File: src/rtl/m_uart_rx_wb_if.sv
// m_uart_rx_wb_if: Wishbone classic signal bundle between the midgetv IO bus
// (master side) and the UART receiver responder (slave side).
interface m_uart_rx_wb_if;
   logic        STB_I;
   logic        WE_I;
   logic        ADR_I;
   logic [11:0] DAT_I;
   logic [31:0] DAT_O;
   logic        ACK_O;

   modport master (
      output STB_I, WE_I, ADR_I, DAT_I,
      input  DAT_O, ACK_O
   );

   modport slave (
      input  STB_I, WE_I, ADR_I, DAT_I,
      output DAT_O, ACK_O
   );
endinterface

File: src/rtl/m_uart_rx_wb.sv
// m_uart_rx_wb: 8N1 UART receiver feeding a small byte FIFO, read by the CPU
// through a Wishbone classic responder (DATA at ADR_I=0, STATUS at ADR_I=1).
// Optional feature macro: UART_RX_IRQ_EN adds the irq output and an irqen
// register (written from DAT_I[0], read back at DAT_O[13]).
module m_uart_rx_wb #(
   parameter int DIVISOR  = 104,
   parameter int FIFOLOG2 = 2
) (
   input  logic          CLK_I,
   input  logic          RST_In,
   m_uart_rx_wb_if.slave wb,
   input  logic          usartRX
`ifdef UART_RX_IRQ_EN
   ,
   output logic          irq
`endif
);
   localparam int DEPTH = 1 << FIFOLOG2;
   localparam logic [15:0] HALF_LOAD = 16'(DIVISOR / 2 - 1);
   localparam logic [15:0] BIT_LOAD  = 16'(DIVISOR - 1);

   typedef enum logic [2:0] {IDLE, START, DATA, STOP, BRK} state_t;

   logic                rx_meta;
   logic                rxs;
   state_t              state;
   logic [15:0]         timer;
   logic [2:0]          bit_idx;
   logic [7:0]          shreg;
   logic [7:0]          mem [DEPTH];
   logic [FIFOLOG2-1:0] wptr;
   logic [FIFOLOG2-1:0] rptr;
   logic [FIFOLOG2:0]   count;
   logic                ovr;
   logic                ferr;
   logic                irqen_bit;
   logic                unused_bits;

   // Receiver events are decoded from the FSM registers so a push lands in
   // the very cycle the stop bit is sampled.
   logic timer_zero, rx_done, rx_frame_err;
   assign timer_zero   = (timer == 16'd0);
   assign rx_done      = (state == STOP) && timer_zero && rxs;
   assign rx_frame_err = (state == STOP) && timer_zero && !rxs;

   // Bus decode: side effects only in the strobe cycle that is not yet acked.
   logic access, rd, wr, nonempty, full, pop, flush, push_ok, drop;
   logic [7:0] head;
   assign access   = wb.STB_I & ~wb.ACK_O;
   assign rd       = access & ~wb.WE_I;
   assign wr       = access & wb.WE_I;
   assign nonempty = (count != '0);
   assign full     = count[FIFOLOG2];
   assign pop      = rd & ~wb.ADR_I & nonempty;
   assign flush    = wr & wb.DAT_I[11];
   assign push_ok  = rx_done & ~flush & (~full | pop);
   assign drop     = rx_done & ~flush & full & ~pop;
   assign head     = nonempty ? mem[rptr] : 8'h00;

   // Two-flop synchroniser for the asynchronous serial line, idling high.
   always_ff @(posedge CLK_I or negedge RST_In) begin
      if (!RST_In) begin
         rx_meta <= 1'b1;
         rxs     <= 1'b1;
      end else begin
         rx_meta <= usartRX;
         rxs     <= rx_meta;
      end
   end

   // Receiver FSM: half-bit wait to the start centre, then one sample per bit time.
   always_ff @(posedge CLK_I or negedge RST_In) begin
      if (!RST_In) begin
         state   <= IDLE;
         timer   <= 16'd0;
         bit_idx <= 3'd0;
         shreg   <= 8'h00;
      end else begin
         case (state)
            IDLE: begin
               if (!rxs) begin
                  timer <= HALF_LOAD;
                  state <= START;
               end
            end
            START: begin
               if (!timer_zero) begin
                  timer <= timer - 16'd1;
               end else if (rxs) begin
                  state <= IDLE;
               end else begin
                  timer   <= BIT_LOAD;
                  bit_idx <= 3'd0;
                  state   <= DATA;
               end
            end
            DATA: begin
               if (!timer_zero) begin
                  timer <= timer - 16'd1;
               end else begin
                  shreg   <= {rxs, shreg[7:1]};
                  timer   <= BIT_LOAD;
                  bit_idx <= bit_idx + 3'd1;
                  if (bit_idx == 3'd7) state <= STOP;
               end
            end
            STOP: begin
               if (!timer_zero) timer <= timer - 16'd1;
               else             state <= rxs ? IDLE : BRK;
            end
            BRK: begin
               if (rxs) state <= IDLE;
            end
            default: state <= IDLE;
         endcase
      end
   end

   // FIFO storage holds data only, so it carries no reset.
   always_ff @(posedge CLK_I) begin
      if (push_ok) mem[wptr] <= shreg;
   end

   // FIFO pointers/count, sticky flags, and the Wishbone ACK/DAT_O registers.
   always_ff @(posedge CLK_I or negedge RST_In) begin
      if (!RST_In) begin
         wptr     <= '0;
         rptr     <= '0;
         count    <= '0;
         ovr      <= 1'b0;
         ferr     <= 1'b0;
         wb.ACK_O <= 1'b0;
         wb.DAT_O <= 32'd0;
      end else begin
         if (flush) begin
            wptr  <= '0;
            rptr  <= '0;
            count <= '0;
         end else begin
            if (push_ok) wptr <= wptr + 1'b1;
            if (pop)     rptr <= rptr + 1'b1;
            count <= count + {{FIFOLOG2{1'b0}}, push_ok} - {{FIFOLOG2{1'b0}}, pop};
         end
         // A set in the same cycle as a clear wins.
         if (drop)                      ovr <= 1'b1;
         else if (wr && wb.DAT_I[9])    ovr <= 1'b0;
         if (rx_frame_err)              ferr <= 1'b1;
         else if (wr && wb.DAT_I[10])   ferr <= 1'b0;
         wb.ACK_O <= access;
         // DAT_O is zero outside a read so it can be ORed onto a shared bus.
         if (rd) wb.DAT_O <= {18'd0, irqen_bit, rxs, full, ferr, ovr, nonempty, head};
         else    wb.DAT_O <= 32'd0;
      end
   end

`ifdef UART_RX_IRQ_EN
   logic irqen;
   assign irqen_bit   = irqen;
   assign unused_bits = ^wb.DAT_I[8:1];

   // Interrupt enable register and registered level interrupt.
   always_ff @(posedge CLK_I or negedge RST_In) begin
      if (!RST_In) begin
         irqen <= 1'b0;
         irq   <= 1'b0;
      end else begin
         if (wr) irqen <= wb.DAT_I[0];
         irq <= irqen & (nonempty | ovr | ferr);
      end
   end
`else
   assign irqen_bit   = 1'b0;
   assign unused_bits = ^wb.DAT_I[8:0];
`endif

endmodule

File: src/flat_wrapper.sv
// flat-port wrapper written by rule: the top's interface ports become plain ports
module m_uart_rx_wb_flat 
#(
   parameter int DIVISOR  = 104,
   parameter int FIFOLOG2 = 2
)
  (CLK_I, RST_In, usartRX, wb_STB_I, wb_WE_I, wb_ADR_I, wb_DAT_I, wb_DAT_O, wb_ACK_O);
  m_uart_rx_wb_if wb_i ();
  input  logic CLK_I;
  input  logic RST_In;
  input  logic usartRX;
  input wire logic [$bits(wb_i.STB_I)-1:0] wb_STB_I;
  input wire logic [$bits(wb_i.WE_I)-1:0] wb_WE_I;
  input wire logic [$bits(wb_i.ADR_I)-1:0] wb_ADR_I;
  input wire logic [$bits(wb_i.DAT_I)-1:0] wb_DAT_I;
  output wire logic [$bits(wb_i.DAT_O)-1:0] wb_DAT_O;
  output wire logic [$bits(wb_i.ACK_O)-1:0] wb_ACK_O;
  assign wb_i.STB_I = wb_STB_I;
  assign wb_i.WE_I = wb_WE_I;
  assign wb_i.ADR_I = wb_ADR_I;
  assign wb_i.DAT_I = wb_DAT_I;
  assign wb_DAT_O = wb_i.DAT_O;
  assign wb_ACK_O = wb_i.ACK_O;
  m_uart_rx_wb #(.DIVISOR(DIVISOR), .FIFOLOG2(FIFOLOG2)) u_core (.CLK_I(CLK_I), .RST_In(RST_In), .wb(wb_i), .usartRX(usartRX));
endmodule
File: config.mk
export PLATFORM = ihp-sg13g2
export DESIGN_NAME = m_uart_rx_wb_flat
export DESIGN_NICKNAME = d
export VERILOG_FILES = /design/src/rtl/m_uart_rx_wb_if.sv /design/src/rtl/m_uart_rx_wb.sv /design/src/flat_wrapper.sv
export SDC_FILE = /design/constraint.sdc
export NUM_CORES = 1
export LEC_CHECK = 0
export BUFFER_PORTS_ARGS = -buffer_cell sg13g2_buf_2
export CORE_MARGIN = 25
export CORE_UTILIZATION = 62
export DETAILED_ROUTE_END_ITERATION = 16
export HOLD_SLACK_MARGIN = 0.08
export PLACE_DENSITY = 0.89
export REMOVE_ABC_BUFFERS = 1
export SETUP_SLACK_MARGIN = 0.15
export SYNTH_ARGS = -nofsm -noshare
export SYNTH_HDL_FRONTEND = slang
export SYNTH_SLANG_ARGS = --single-unit
File: constraint.sdc
create_clock -name CLK_I -period 4.2 [get_ports CLK_I]
set_input_delay 0.63 -clock CLK_I [delete_from_list [all_inputs] [get_ports CLK_I]]
set_output_delay 0.63 -clock CLK_I [all_outputs]
set_load 0.02 [all_outputs]
File: ihp-sg13g2_excerpts/config.mk
# From ihp-sg13g2/config.mk (excerpt)
# The design's config.mk overrides what is set with ?=.
export DONT_USE_CELLS += \
sg13g2_lgcp_1 \
sg13g2_sighold \
sg13g2_slgcp_1 \
sg13g2_dfrbp_2
export CORE_MARGIN ?= 17.5
export PLACE_DENSITY ?= 0.65
export MIN_ROUTING_LAYER    ?= Metal2
export MAX_ROUTING_LAYER    ?= Metal5
File: ihp-sg13g2_excerpts/tech.lef
# From ihp-sg13g2/lef/sg13g2_tech.lef (excerpt)
LAYER Metal2
  TYPE ROUTING ;
  DIRECTION VERTICAL ;
  PITCH 0.48 ;
  WIDTH 0.20 ;
END Metal2
LAYER Metal3
  TYPE ROUTING ;
  DIRECTION HORIZONTAL ;
  PITCH 0.42 ;
  WIDTH 0.20 ;
END Metal3
LAYER Metal4
  TYPE ROUTING ;
  DIRECTION VERTICAL ;
  PITCH 0.48 ;
  WIDTH 0.20 ;
END Metal4
LAYER Metal5
  TYPE ROUTING ;
  DIRECTION HORIZONTAL ;
  PITCH 0.42 ;
  WIDTH 0.20 ;
END Metal5
# From ihp-sg13g2/lef/sg13g2_stdcell.lef (excerpt)
SITE CoreSite
  CLASS CORE ;
  SIZE 0.48 BY 3.78 ;
END CoreSite
File: ihp-sg13g2_excerpts/setRC.tcl
# From ihp-sg13g2/setRC.tcl (excerpt)
# kohm/um and pF/um, for estimates until the routed wires are extracted.
set_layer_rc -layer Metal2 -resistance 2.53519E-03 -capacitance 1.69121E-04
set_layer_rc -layer Metal3 -resistance 1.54329E-03 -capacitance 1.82832E-04
set_layer_rc -layer Metal4 -resistance 6.31424E-04 -capacitance 1.66454E-04
set_layer_rc -layer Metal5 -resistance 6.84051E-04 -capacitance 8.57431E-05
set_wire_rc -signal -resistance 2.07259E-03 -capacitance 1.73072E-04
set_wire_rc -clock -resistance 2.48603E-03 -capacitance 1.44812E-04
File: ihp-sg13g2_excerpts/cells.lib
/* Parts of the Liberty data used for synthesis and timing (excerpt, values as in the source).
   Cells: for some kinds of gate, the type with the most total area after synthesis of the first
   run. It also covers part of the worst setup path after layout of the first run. Some of that
   path's arcs have their delay table, with only the index points near the path's slews and loads.
   Of an arc's conditions, only those that set its delay on the path are kept. Other cells,
   attributes and tables are omitted. */
/* ihp-sg13g2/lib/sg13g2_stdcell_typ_1p20V_25C.lib */
library (sg13g2_stdcell_typ_1p20V_25C) {
  delay_model : table_lookup;
  capacitive_load_unit (1,pf);
  leakage_power_unit : "1pW";
  time_unit : "1ns";
  voltage_unit : "1V";
  input_threshold_pct_fall : 50;
  input_threshold_pct_rise : 50;
  nom_temperature : 25;
  nom_voltage : 1.2;
  output_threshold_pct_fall : 50;
  output_threshold_pct_rise : 50;
  slew_lower_threshold_pct_fall : 20;
  slew_lower_threshold_pct_rise : 20;
  slew_upper_threshold_pct_fall : 80;
  slew_upper_threshold_pct_rise : 80;
  operating_conditions (sg13g2_stdcell_typ_1p20V_25C) {
    process : 1;
    temperature : 25;
    voltage : 1.2;
  }
  lu_table_template (TIMING_DELAY_7x7ds1) {
    variable_1 : input_net_transition;
    variable_2 : total_output_net_capacitance;
  }
  cell (sg13g2_dfrbpq_1) {
    area : 48.9888;
    cell_leakage_power : 510.516;
    pin (Q) {
      direction : "output";
      function : "IQ";
      timing () {
        related_pin : "CLK";
        timing_sense : non_unate;
        timing_type : rising_edge;
        cell_fall (TIMING_DELAY_7x7ds1) {
          index_1 ("0.0186, 0.0966");
          index_2 ("0.001, 0.0234");
          values ( \
            "0.154285, 0.209118", \
            "0.191894, 0.246853" \
          );
        }
      }
    }
    pin (CLK) {
      direction : "input";
      capacitance : 0.00276968;
      rise_capacitance : 0.00296935;
      fall_capacitance : 0.00253673;
    }
    pin (D) {
      direction : "input";
      capacitance : 0.00141962;
      rise_capacitance : 0.00140953;
      fall_capacitance : 0.00142972;
    }
    pin (RESET_B) {
      direction : "input";
      capacitance : 0.00508666;
      rise_capacitance : 0.00509659;
      fall_capacitance : 0.00507838;
    }
    ff (IQ,IQN) {
      clear : "RESET_B'";
      clocked_on : "CLK";
      next_state : "D";
    }
  }
  cell (sg13g2_mux2_1) {
    area : 18.144;
    cell_leakage_power : 246.339;
    pin (X) {
      direction : "output";
      function : "(!S*A0)+(S*A1)";
      timing () {
        related_pin : "S";
        timing_sense : negative_unate;
        timing_type : combinational;
        when : "(A0 * !A1)";
        cell_fall (TIMING_DELAY_7x7ds1) {
          index_1 ("0.6408, 1.263");
          index_2 ("0.001, 0.0234");
          values ( \
            "0.268417, 0.334422", \
            "0.330238, 0.396961" \
          );
        }
      }
    }
    pin (A0) {
      direction : "input";
      capacitance : 0.00278055;
      rise_capacitance : 0.00282301;
      fall_capacitance : 0.00273808;
    }
    pin (A1) {
      direction : "input";
      capacitance : 0.00288461;
      rise_capacitance : 0.0029269;
      fall_capacitance : 0.00284232;
    }
    pin (S) {
      direction : "input";
      capacitance : 0.00505031;
      rise_capacitance : 0.00509659;
      fall_capacitance : 0.00500403;
    }
  }
  cell (sg13g2_nand4_1) {
    area : 10.8864;
    pin (Y) {
      direction : "output";
      function : "!(A*B*C*D)";
      timing () {
        related_pin : "A";
        timing_sense : negative_unate;
        timing_type : combinational;
        cell_fall (TIMING_DELAY_7x7ds1) {
          index_1 ("0.174, 0.3294, 0.6408");
          index_2 ("0.001, 0.0234, 0.039");
          values ( \
            "0.101703, 0.302745, 0.426483", \
            "0.128065, 0.362824, 0.492718", \
            "0.166688, 0.458366, 0.607765" \
          );
        }
      }
    }
    pin (A) {
      direction : "input";
      capacitance : 0.00287103;
      rise_capacitance : 0.00290247;
      fall_capacitance : 0.00283958;
    }
    pin (B) {
      direction : "input";
      capacitance : 0.00301034;
      rise_capacitance : 0.00310698;
      fall_capacitance : 0.00291369;
    }
    pin (C) {
      direction : "input";
      capacitance : 0.00302907;
      rise_capacitance : 0.00313842;
      fall_capacitance : 0.00291972;
    }
    pin (D) {
      direction : "input";
      capacitance : 0.00299934;
      rise_capacitance : 0.00312127;
      fall_capacitance : 0.00287742;
    }
  }
  cell (sg13g2_nor4_2) {
    area : 21.7728;
    pin (Y) {
      direction : "output";
      function : "!(A+B+C+D)";
      timing () {
        related_pin : "A";
        timing_sense : negative_unate;
        timing_type : combinational;
        cell_rise (TIMING_DELAY_7x7ds1) {
          index_1 ("0.0186, 0.0966, 0.174");
          index_2 ("0.001, 0.0468");
          values ( \
            "0.111204, 0.386114", \
            "0.13666, 0.41212", \
            "0.153314, 0.431654" \
          );
        }
      }
      timing () {
        related_pin : "C";
        timing_sense : negative_unate;
        timing_type : combinational;
        cell_rise (TIMING_DELAY_7x7ds1) {
          index_1 ("0.0966, 0.174, 0.3294");
          index_2 ("0.0468, 0.078, 0.1296");
          values ( \
            "0.392629, 0.577629, 0.883228", \
            "0.416917, 0.602156, 0.908036", \
            "0.466131, 0.653109, 0.959166" \
          );
        }
      }
    }
    pin (A) {
      direction : "input";
      capacitance : 0.00575888;
      rise_capacitance : 0.00569235;
      fall_capacitance : 0.0058254;
    }
    pin (B) {
      direction : "input";
      capacitance : 0.00571716;
      rise_capacitance : 0.00569981;
      fall_capacitance : 0.0057345;
    }
    pin (C) {
      direction : "input";
      capacitance : 0.00567206;
      rise_capacitance : 0.00570015;
      fall_capacitance : 0.00564397;
    }
    pin (D) {
      direction : "input";
      capacitance : 0.00553397;
      rise_capacitance : 0.00571868;
      fall_capacitance : 0.00534926;
    }
  }
  cell (sg13g2_o21ai_1) {
    area : 9.072;
    cell_leakage_power : 126.64;
    pin (Y) {
      direction : "output";
      function : "!((A1+A2)*B1)";
    }
    pin (A1) {
      direction : "input";
      capacitance : 0.00337155;
      rise_capacitance : 0.00346418;
      fall_capacitance : 0.00327892;
    }
    pin (A2) {
      direction : "input";
      capacitance : 0.0033406;
      rise_capacitance : 0.00352754;
      fall_capacitance : 0.00315366;
    }
    pin (B1) {
      direction : "input";
      capacitance : 0.00320963;
      rise_capacitance : 0.00329962;
      fall_capacitance : 0.00311964;
    }
  }
  cell (sg13g2_or4_1) {
    area : 14.5152;
    pin (X) {
      direction : "output";
      function : "(A+B+C+D)";
      timing () {
        related_pin : "D";
        timing_sense : positive_unate;
        timing_type : combinational;
        cell_fall (TIMING_DELAY_7x7ds1) {
          index_1 ("0.174, 0.3294");
          index_2 ("0.0234, 0.039, 0.0648");
          values ( \
            "0.278023, 0.319844, 0.382225", \
            "0.317814, 0.359922, 0.422907" \
          );
        }
      }
    }
    pin (A) {
      direction : "input";
      capacitance : 0.00258785;
      rise_capacitance : 0.00260102;
      fall_capacitance : 0.00257468;
    }
    pin (B) {
      direction : "input";
      capacitance : 0.00249715;
      rise_capacitance : 0.00253225;
      fall_capacitance : 0.00246206;
    }
    pin (C) {
      direction : "input";
      capacitance : 0.00246439;
      rise_capacitance : 0.00251537;
      fall_capacitance : 0.00241342;
    }
    pin (D) {
      direction : "input";
      capacitance : 0.00238229;
      rise_capacitance : 0.00248657;
      fall_capacitance : 0.00227801;
    }
  }
}
## Cells and area after synthesis of the first run, for the excerpt's cell types

Cells by type:

| library cell | number | area (um2) |
|---|---|---|
| dfrbpq_1 | 87 | 4262.0 |
| mux2_1 | 44 | 798.3 |
| o21ai_1 | 27 | 244.9 |
| nor4_2 | 7 | 152.4 |
| or4_1 | 5 | 72.6 |
| nand4_1 | 4 | 43.5 |
| types not in the excerpt (26) | 205 | 2035.6 |
| all cells | 379 | 7609.5 |

## Slew, load and delay along the final worst setup path of the first run

With extracted wires. A load is pins plus wire; the timer also models wire resistance, so a delay can differ from the table's value at that load.

- Kind: register to register
- Clock arrival at the launching flip-flop: 0.3422 ns

Arcs:

| library cell | timing arc | transitions | wire delay to the input (ns) | input slew (ns) | fanout | load capacitance (pF) | arc delay (ns) |
|---|---|---|---|---|---|---|---|
| dfrbpq_1 | CLK -> Q | rise -> fall | 0.0000 | 0.0357 | 5 | 0.0232 | 0.2167 |
| nor4_2 | A -> Y | fall -> rise | 0.0004 | 0.0775 | 6 | 0.0267 | 0.2847 |
| nand4_1 | A -> Y | rise -> fall | 0.0004 | 0.2732 | 3 | 0.0104 | 0.2115 |
| or4_1 | D -> X | fall -> fall | 0.0001 | 0.1829 | 8 | 0.0494 | 0.3465 |
| nor4_2 | C -> Y | fall -> rise | 0.0009 | 0.1788 | 8 | 0.0731 | 0.5737 |
| mux2_1 | S -> X | rise -> fall | 0.0016 | 0.6484 | 1 | 0.0054 | 0.2820 |

- Arrival time: 2.2608 ns
- Required time: 4.4170 ns
- Slack: 2.1562 ns

==> results of run 1 <==
## final cells by class
class                           count  area, sq um  area share, %
Inverter                           19        103.4          1.219
Clock buffer                       17        391.9          4.620
Clock inverter                      9        48.99         0.5775
Multi-Input combinational cell    236         2961          34.91
Tie cell                           51        370.1          4.364
Timing Repair Buffer               42        344.7          4.064
Sequential cell                    87         4262          50.25
## logic make-up (layout without fill, tap and decap cells)
group           Yosys count  count (layout)
simple gates            123             123
flops                    87              87
compound gates           58              58
buf+inv                  54              87
mux                      52              52
xor+xnor                  3               3
other cells               2              51
## worst max-delay path by stage
stage                      from          endpoint  slack, ns  depth (start not counted)
3_5_place_dp           wb_STB_I  u_core.mem[1][2]       1.85                          7
4_1_cts        u_core.timer[10]  u_core.mem[1][6]       2.15                          5
5_1_grt        u_core.timer[10]  u_core.mem[3][1]       1.98                          5
2_1_floorplan          wb_STB_I  u_core.mem[0][0]       2.24                          6
3_3_place_gp           wb_STB_I  u_core.mem[3][4]       1.91                          7
6_report       u_core.timer[10]  u_core.mem[1][6]       2.16                          5
## power by group through the flow
stage	combinational [W]	clock (W)	sequential, W
finish	0.000299	0.000503	0.00129
floorplan	0.000221	0	0.00130
CTS	0.000294	0.000512	0.00129
global route	0.000330	0.000546	0.00130
global placement	0.000281	0	0.00130
detailed placement	0.000290	0	0.00130
## cells in the final DEF (no fill, tap or decap), types with 2 or more instances in the layout
cell type	instances
buf_2	22
or4_1	5
and4_1	2
a21o_1	4
dfrbpq_1	87
nor4_2	7
nor4_1	11
buf_1	20
a21oi_1	21
mux2_1	44
xor2_1	2
tielo	19
nand4_1	4
nor2b_1	3
and2_1	15
inv_1	28
or2_1	4
o21ai_1	27
or3_1	8
buf_8	16
nand2b_1	4
nor2_1	23
nand3_1	11
nor3_1	12
tiehi	32
nand2_1	11
a22oi_1	3
mux4_1	8
a221oi_1	3
## Yosys cell counts (11+ instances only)
library cell	n	area, sq um
nor4_1	11	119.8
inv_1	19	103.4
nor3_1	12	108.9
nor2_1	23	166.9
nand2_1	11	79.83
mux2_1	44	798.3
o21ai_1	27	244.9
a21oi_1	21	190.5
buf_1	33	239.5
and2_1	15	136.1
dfrbpq_1	87	4262
nand3_1	11	99.79
## worst max-delay path: stages (launching register included)
cell      delay (ns)
dfrbpq_1        0.22
nor4_2          0.28
nand4_1         0.21
or4_1           0.35
nor4_2          0.57
mux2_1          0.28
## layer usage
layer	track usage, %	routed length, microns	vias up
Metal1	-	-	1523
Metal2	16.99	6282	1391
Metal3	10.39	5535	90
Metal4	0	399	0
Metal5	0	0	-
## metrics by stage
| stage | area (sq um) | hold WS, ns |
|---|---|---|
| 2_1_floorplan | 7697 | 0.1836 |
| 5_1_grt | 8482 | 0.1988 |
| 4_1_cts | 8482 | 0.1956 |
| 6_report | 8482 | 0.1973 |
| 3_3_place_gp | 8041 | 0.1855 |
| 3_5_place_dp | 8041 | 0.1856 |
## state kept, by name (all words and copies together), names as in the netlist, 2 cells and up
| register | cells |
|---|---|
| u_core.count | 3 |
| u_core.rptr | 2 |
| u_core.bit_idx | 3 |
| u_core.state | 3 |
| u_core.wptr | 2 |
| u_core.mem | 32 |
| u_core.timer | 16 |
| u_core.shreg | 8 |
| u_core.wb.DAT_O | 13 |
==> impl_metrics.py, run 1 <==
metrics = {
    "worst_hold_path": {
        "hold_path.class": "register to register",
        "min_to": "u_core.rxs",
        "min_from": "u_core.rx_meta",
        "min_path_cells": 0,
    },
    "layout": {
        "drive_above_1_share_pct": 10.20,
        "n_antenna_cell": 0,
        "fillers": 450,
        "area_growth_pct": 11.47,
        "final_core_util_pct": 72.91,
        "nets": 472,
        "layout.cells.non_filler": 461,
    },
    "cts": {
        "cts_buffers": 17,
        "clk_pin_slew_ns": 0.04,
        "ctsHoldBuffers": 0,
        "post_cts_resized": 0,
        "cts_setup_buffers": 0,
        "clock_latency_ns": 0.34,
        "cts_tree": "done",
        "clockBufferDepth": 2,
        "cts_sinks": 87,
        "cts.htree.levels": 4,
        "root_buffer": "buf_4",
    },
    "logic_synthesis": {
        "synthMuxAreaShare_pct": 14.50,
        "yosys.area_share.simple_pct": 16.45,
        "ys_seq_elements": 87,
        "postSynthAreaPerCell_sq_um": 20.08,
        "yosys_most_used_dff": "dfrbpq_1",
        "synth_compound_area_share_pct": 7.390,
        "netlist_area_sq_um": 7610,
        "ys_seq_area_share_pct": 56.01,
        "yosysUniqueCellTypes": 32,
        "synth_comb_area_leader": "simple AND/OR/NAND/NOR gates",
        "syn_inst": 379,
        "synthXorXnorAreaFrac_pct": 0.5723,
        "yosysWarnings": 1,
    },
    "setup_path": {
        "cp_max_fo": 8,
        "crit_type": "register to register",
        "timing.rr.start": "u_core.timer[10]",
        "r2r_cells": 5,
        "required_ns": 4.42,
        "cp-start-kind": "register",
        "rrSetupSlack_ns": 2.16,
        "crit_arrival_ns": 2.26,
        "crit_path_end_kind": "register",
        "reg2reg_to": "u_core.mem[1][6]",
    },
    "power_and_ir_drop": {
        "ir_worst_vdd_mv": 1.896,
        "power.density_cell_area_nw_per_um2": 247.0,
        "p_sw_w": 0.0004203,
        "finalPower_w": 0.002095,
        "p_comb_share_pct": 14.3,
        "leakage_nw": 254.3,
        "p_int_w": 0.001674,
        "seqPwrFrac_pct": 61.7,
        "clock_power_share_pct": 24.0,
        "swShare_pct": 20.06,
    },
    "placement": {
        "dp_slack_ns": 1.848,
        "port_buffers": 22,
        "post-place-cells": 435,
        "place.gp.congestion": 0.5435,
        "post-dp-hpwl_microns": 8764,
    },
    "run": {
        "drv_cap": 0,
    },
    "timing": {
        "drv_fanout": 1,
        "fin_crit_ns": 2.044,
        "finalMaxSlewViolations": 0,
        "finClkSkew_ns": 0.009563,
        "setup_viol": 0,
        "worst_slew_pin_slew_ns": 0.6484,
        "finalCritPeriodShare_pct": 48.66,
        "max_freq_mhz": 489.3,
        "setup_tns_ns": 0,
        "rsz0062_at_grt": "no",
        "finalHoldViolations": 0,
        "worst_slack_ns": 2.156,
        "slew_headroom_pct": 74.14,
    },
    "drt": {
        "drc": 0,
        "num_vias": 3004,
        "drtIter0Drc": 262,
        "routed_wl_microns": 12220,
        "vias_per_cell": 6.516,
        "drt_first_pass_iters": 4,
        "postRouteAntennaNets": 0,
        "wl_per_cell_microns": 26.50,
    },
    "global_route": {
        "grt_pass1_vias": 3054,
        "grt_overflow": 0,
        "grt_max_degree": 17,
        "track_usage_pct": 6.661,
        "antenna_found_initial": 0,
        "grt_pass1_wl_microns": 19760,
    },
    "die": {
        "io_pins": 51,
        "fp.dieW_microns": 160.8,
        "die_y_microns": 160.8,
        "die_area_sq_um": 25850,
        "fp.coreArea_sq_um": 11630,
        "tap_cells": 0,
        "start_util_pct": 65.41,
        "row_count": 28,
    },
    "outcome": {
        "violations": "max-fanout violations",
        "status": "finished with violations",
    },
}
Note: power is estimated with default switching activity, not from simulation.
==> run 2, diff against run 1 <==
--- a/config.mk
+++ b/config.mk
@@ -5,12 +5,13 @@
 export SDC_FILE = /design/constraint.sdc
 export NUM_CORES = 1
 export LEC_CHECK = 0
+export ABC_AREA = 1
 export BUFFER_PORTS_ARGS = -buffer_cell sg13g2_buf_2
 export CORE_MARGIN = 25
-export CORE_UTILIZATION = 62
+export CORE_UTILIZATION = 52
 export DETAILED_ROUTE_END_ITERATION = 16
 export HOLD_SLACK_MARGIN = 0.08
-export PLACE_DENSITY = 0.89
+export PLACE_DENSITY = 0.79
 export REMOVE_ABC_BUFFERS = 1
 export SETUP_SLACK_MARGIN = 0.15
 export SYNTH_ARGS = -nofsm -noshare
==> constraint.sdc (replaced) <==
create_clock -name CLK_I -period 1.8 [get_ports CLK_I]
set_input_delay 0.27 -clock CLK_I [delete_from_list [all_inputs] [get_ports CLK_I]]
set_output_delay 0.27 -clock CLK_I [all_outputs]
set_load 0.02 [all_outputs]
==> run 2 against run 1 <==
Combinational power increased to 5.4 times the previous value. The run ends with max-fanout violations, negative setup slack unresolved. Final cell count up 42%. Utilization shrank 3.6 points. Critical endpoint is now u_core.timer[3].
==> impl_metrics.py, run 2 <==
metrics = {
    "timing": {
        "max_freq_mhz": 480.9,
        "finalMaxSlewViolations": 0,
        "fin_crit_ns": 2.079,
        "rsz0062_at_grt": "yes",
        "finalCritPeriodShare_pct": 115.5,
        "setup_tns_ns": -7.501,
        "slew_headroom_pct": 88.92,
        "setup_viol": 61,
        "drv_fanout": 1,
        "worst_slew_pin_slew_ns": 0.2777,
        "finClkSkew_ns": 0.01012,
        "worst_slack_ns": -0.2793,
        "finalHoldViolations": 0,
    },
    "worst_hold_path": {
        "min_to": "u_core.wb.ACK_O",
        "hold_path.class": "primary input to register",
        "min_path_cells": 3,
        "min_from": "wb_STB_I",
    },
    "setup_path": {
        "cp_max_fo": 3,
        "r2r_cells": 24,
        "required_ns": 2.00,
        "crit_type": "register to register",
        "cp-start-kind": "register",
        "crit_arrival_ns": 2.28,
        "cp_common_cell": "buf_8",
        "rrSetupSlack_ns": -0.28,
        "cp_slowest_stage_delay_ns": 0.19,
        "crit_path_end_kind": "register",
        "timing.rr.start": "u_core.timer[0]",
        "crit_chain": "nor2_2, buf_2, buf_8, buf_8, buf_8, buf_1, buf_1, buf_1, buf_1, buf_1, buf_1, buf_1, buf_2, buf_8, buf_8, buf_8, buf_8, buf_8, buf_8, nand2_2, buf_1, xnor2_1, nand3_1, o21ai_1",
        "worst_path_max_delay_cell": "dfrbpq_2",
        "reg2reg_to": "u_core.timer[3]",
    },
    "die": {
        "fp.coreArea_sq_um": 14170,
        "die_y_microns": 171.7,
        "die_area_sq_um": 29470,
        "row_count": 31,
        "io_pins": 51,
        "tap_cells": 0,
        "start_util_pct": 54.31,
        "fp.dieW_microns": 171.7,
    },
    "drt": {
        "drt_first_pass_iters": 5,
        "top_layer": "Metal5",
        "drc": 0,
        "vias_per_cell": 6.064,
        "wl_metal2_microns": 8374,
        "drtIter0Drc": 370,
        "num_vias": 3960,
        "postRouteAntennaNets": 0,
        "routed_wl_microns": 15820,
        "wl_per_cell_microns": 24.22,
        "dr_wl_metal3_microns": 6075,
        "route.metal4.wl_microns": 1351,
    },
    "logic_synthesis": {
        "ys_seq_elements": 87,
        "synth_top_area_cell": "dfrbpq_1",
        "yosys-top-cells-area": "dfrbpq_1 (55%), nand2_1 (9.1%), o21ai_1 (5.2%)",
        "netlist_area_sq_um": 7698,
        "ys_top_cells_by_count": "nand2_1 (97), dfrbpq_1 (87), inv_1 (54)",
        "yosysWarnings": 1,
        "yosysMostFrequentCell": "nand2_1",
        "syn_inst": 493,
        "yosys.area.top_type_share_pct": 55.36,
        "yosysUniqueCellTypes": 24,
        "yosys_most_used_dff": "dfrbpq_1",
        "postSynthAreaPerCell_sq_um": 15.62,
        "ys_seq_area_share_pct": 55.36,
    },
    "outcome": {
        "status": "finished with violations",
        "violations": "max-fanout violations, negative setup slack",
    },
    "cts": {
        "clock_latency_ns": 0.34,
        "clk_pin_slew_ns": 0.04,
        "cts_sinks": 87,
        "root_buffer": "buf_4",
        "cts.htree.levels": 4,
        "cts_buffers": 17,
        "cts_tree": "done",
        "clockBufferDepth": 2,
    },
    "placement": {
        "post-place-cells": 577,
        "dp_slack_ns": -0.03459,
        "port_buffers": 22,
        "place.gp.congestion": 0.5185,
        "post-dp-hpwl_microns": 9496,
    },
    "layout": {
        "largest_reg_flops": 32,
        "drive_above_1_share_pct": 23.74,
        "layout_common_cells": "dfrbpq_1 (84), buf_1 (62), inv_1 (58), nand2_2 (51), nand2_1 (46)",
        "final_common_cell": "dfrbpq_1",
        "n_antenna_cell": 0,
        "nets": 664,
        "area_growth_pct": 27.53,
        "layout.cells.non_filler": 653,
        "largest_registers": "u_core.mem x32, u_core.timer x16, u_core.wb.DAT_O x13",
        "regMostFlops": "u_core.mem",
        "final_core_util_pct": 69.27,
    },
    "power_and_ir_drop": {
        "finalPower_w": 0.006055,
        "leakage_nw": 351.2,
        "power.density_cell_area_nw_per_um2": 616.8,
        "ir_worst_vdd_mv": 16.20,
    },
    "global_route": {
        "grt_pass1_vias": 3576,
        "grt_pass1_wl_microns": 21650,
        "grt_max_degree": 17,
        "grt_overflow": 0,
        "track_usage_pct": 6.395,
        "antenna_found_initial": 0,
    },
    "run": {
        "drv_cap": 0,
    },
}
## run 2: repair_timing
item | 4_1_cts | 5_1_grt
endpoints found under the hold margin | 1 | 0
gates cloned | 0 | 0
setup buffers | 29 | 20
endpoints found under the setup margin | 63 | 67
pin swaps | 11 | 17
hold buffers | 1 | 0
gates resized for setup | 48 | 93
## run 2: layout make-up
| type | count | area, sq um |
|---|---|---|
| multi-input cells | 309 | 2985 |
| inverters | 54 | 310.3 |
| repair buffers | 126 | 1444 |
| tie cells | 51 | 370.1 |
| flip-flops and latches | 87 | 4267 |
| clock inverters | 9 | 48.99 |
| clock buffers | 17 | 391.9 |
| fillers | 600 | 4356 |
## run 2: power breakdown
group	internal [W]	switching, W	total (W)
registers	0.00308	0.000181	0.00326
clock network	0.000685	0.000502	0.00119
logic	0.000723	0.000883	0.00161
total	0.00449	0.00157	0.00606
## run 2: metrics by stage
step	hold WS (ns)	instance area, sq um
final	0.1259	9818
after global routing	0.08768	9818
after CTS	0.09571	9112
after detailed placement	0.1890	8274
after global placement	0.1846	8274
after floorplan	0.1836	7673
## run 2: worst max path at each step
stage,start,end,slack (ns),depth (start not counted)
after global routing,u_core.timer[0],u_core.timer[3],-0.36,24
final,u_core.timer[0],u_core.timer[3],-0.28,24
after global placement,u_core.timer[0],u_core.mem[0][3],0.02,12
after CTS,u_core.timer[1],u_core.mem[0][3],0.003,11
after detailed placement,u_core.timer[0],u_core.mem[1][1],-0.03,12
after floorplan,u_core.timer[0],u_core.mem[0][0],-0.63,10
## run 2: kinds of logic (layout without fill, tap and decap cells)
family | count (synthesis) | count (layout) | synth area share, %
flops | 87 | 87 | 55.36
simple gates | 221 | 221 | 24.30
other cells | 2 | 51 | 0.1885
xor+xnor | 10 | 10 | 1.885
mux | 2 | 2 | 0.4714
buf+inv | 95 | 206 | 8.767
compound gates | 76 | 76 | 9.026
## run 2: critical path, delay by kind of cell (launching register included)
kind	cells	cell delay, ns
buf+inv	19	1.27
simple gates	3	0.27
flops	1	0.19
xor+xnor	1	0.12
compound gates	1	0.06
## run 2: layer usage
metal / vias up / global-route usage [%]
Metal3: 222 / 9.657
Metal1: 1939 / -
Metal5: - / 0
Metal2: 1794 / 16.56
Metal4: 5 / 0.1393
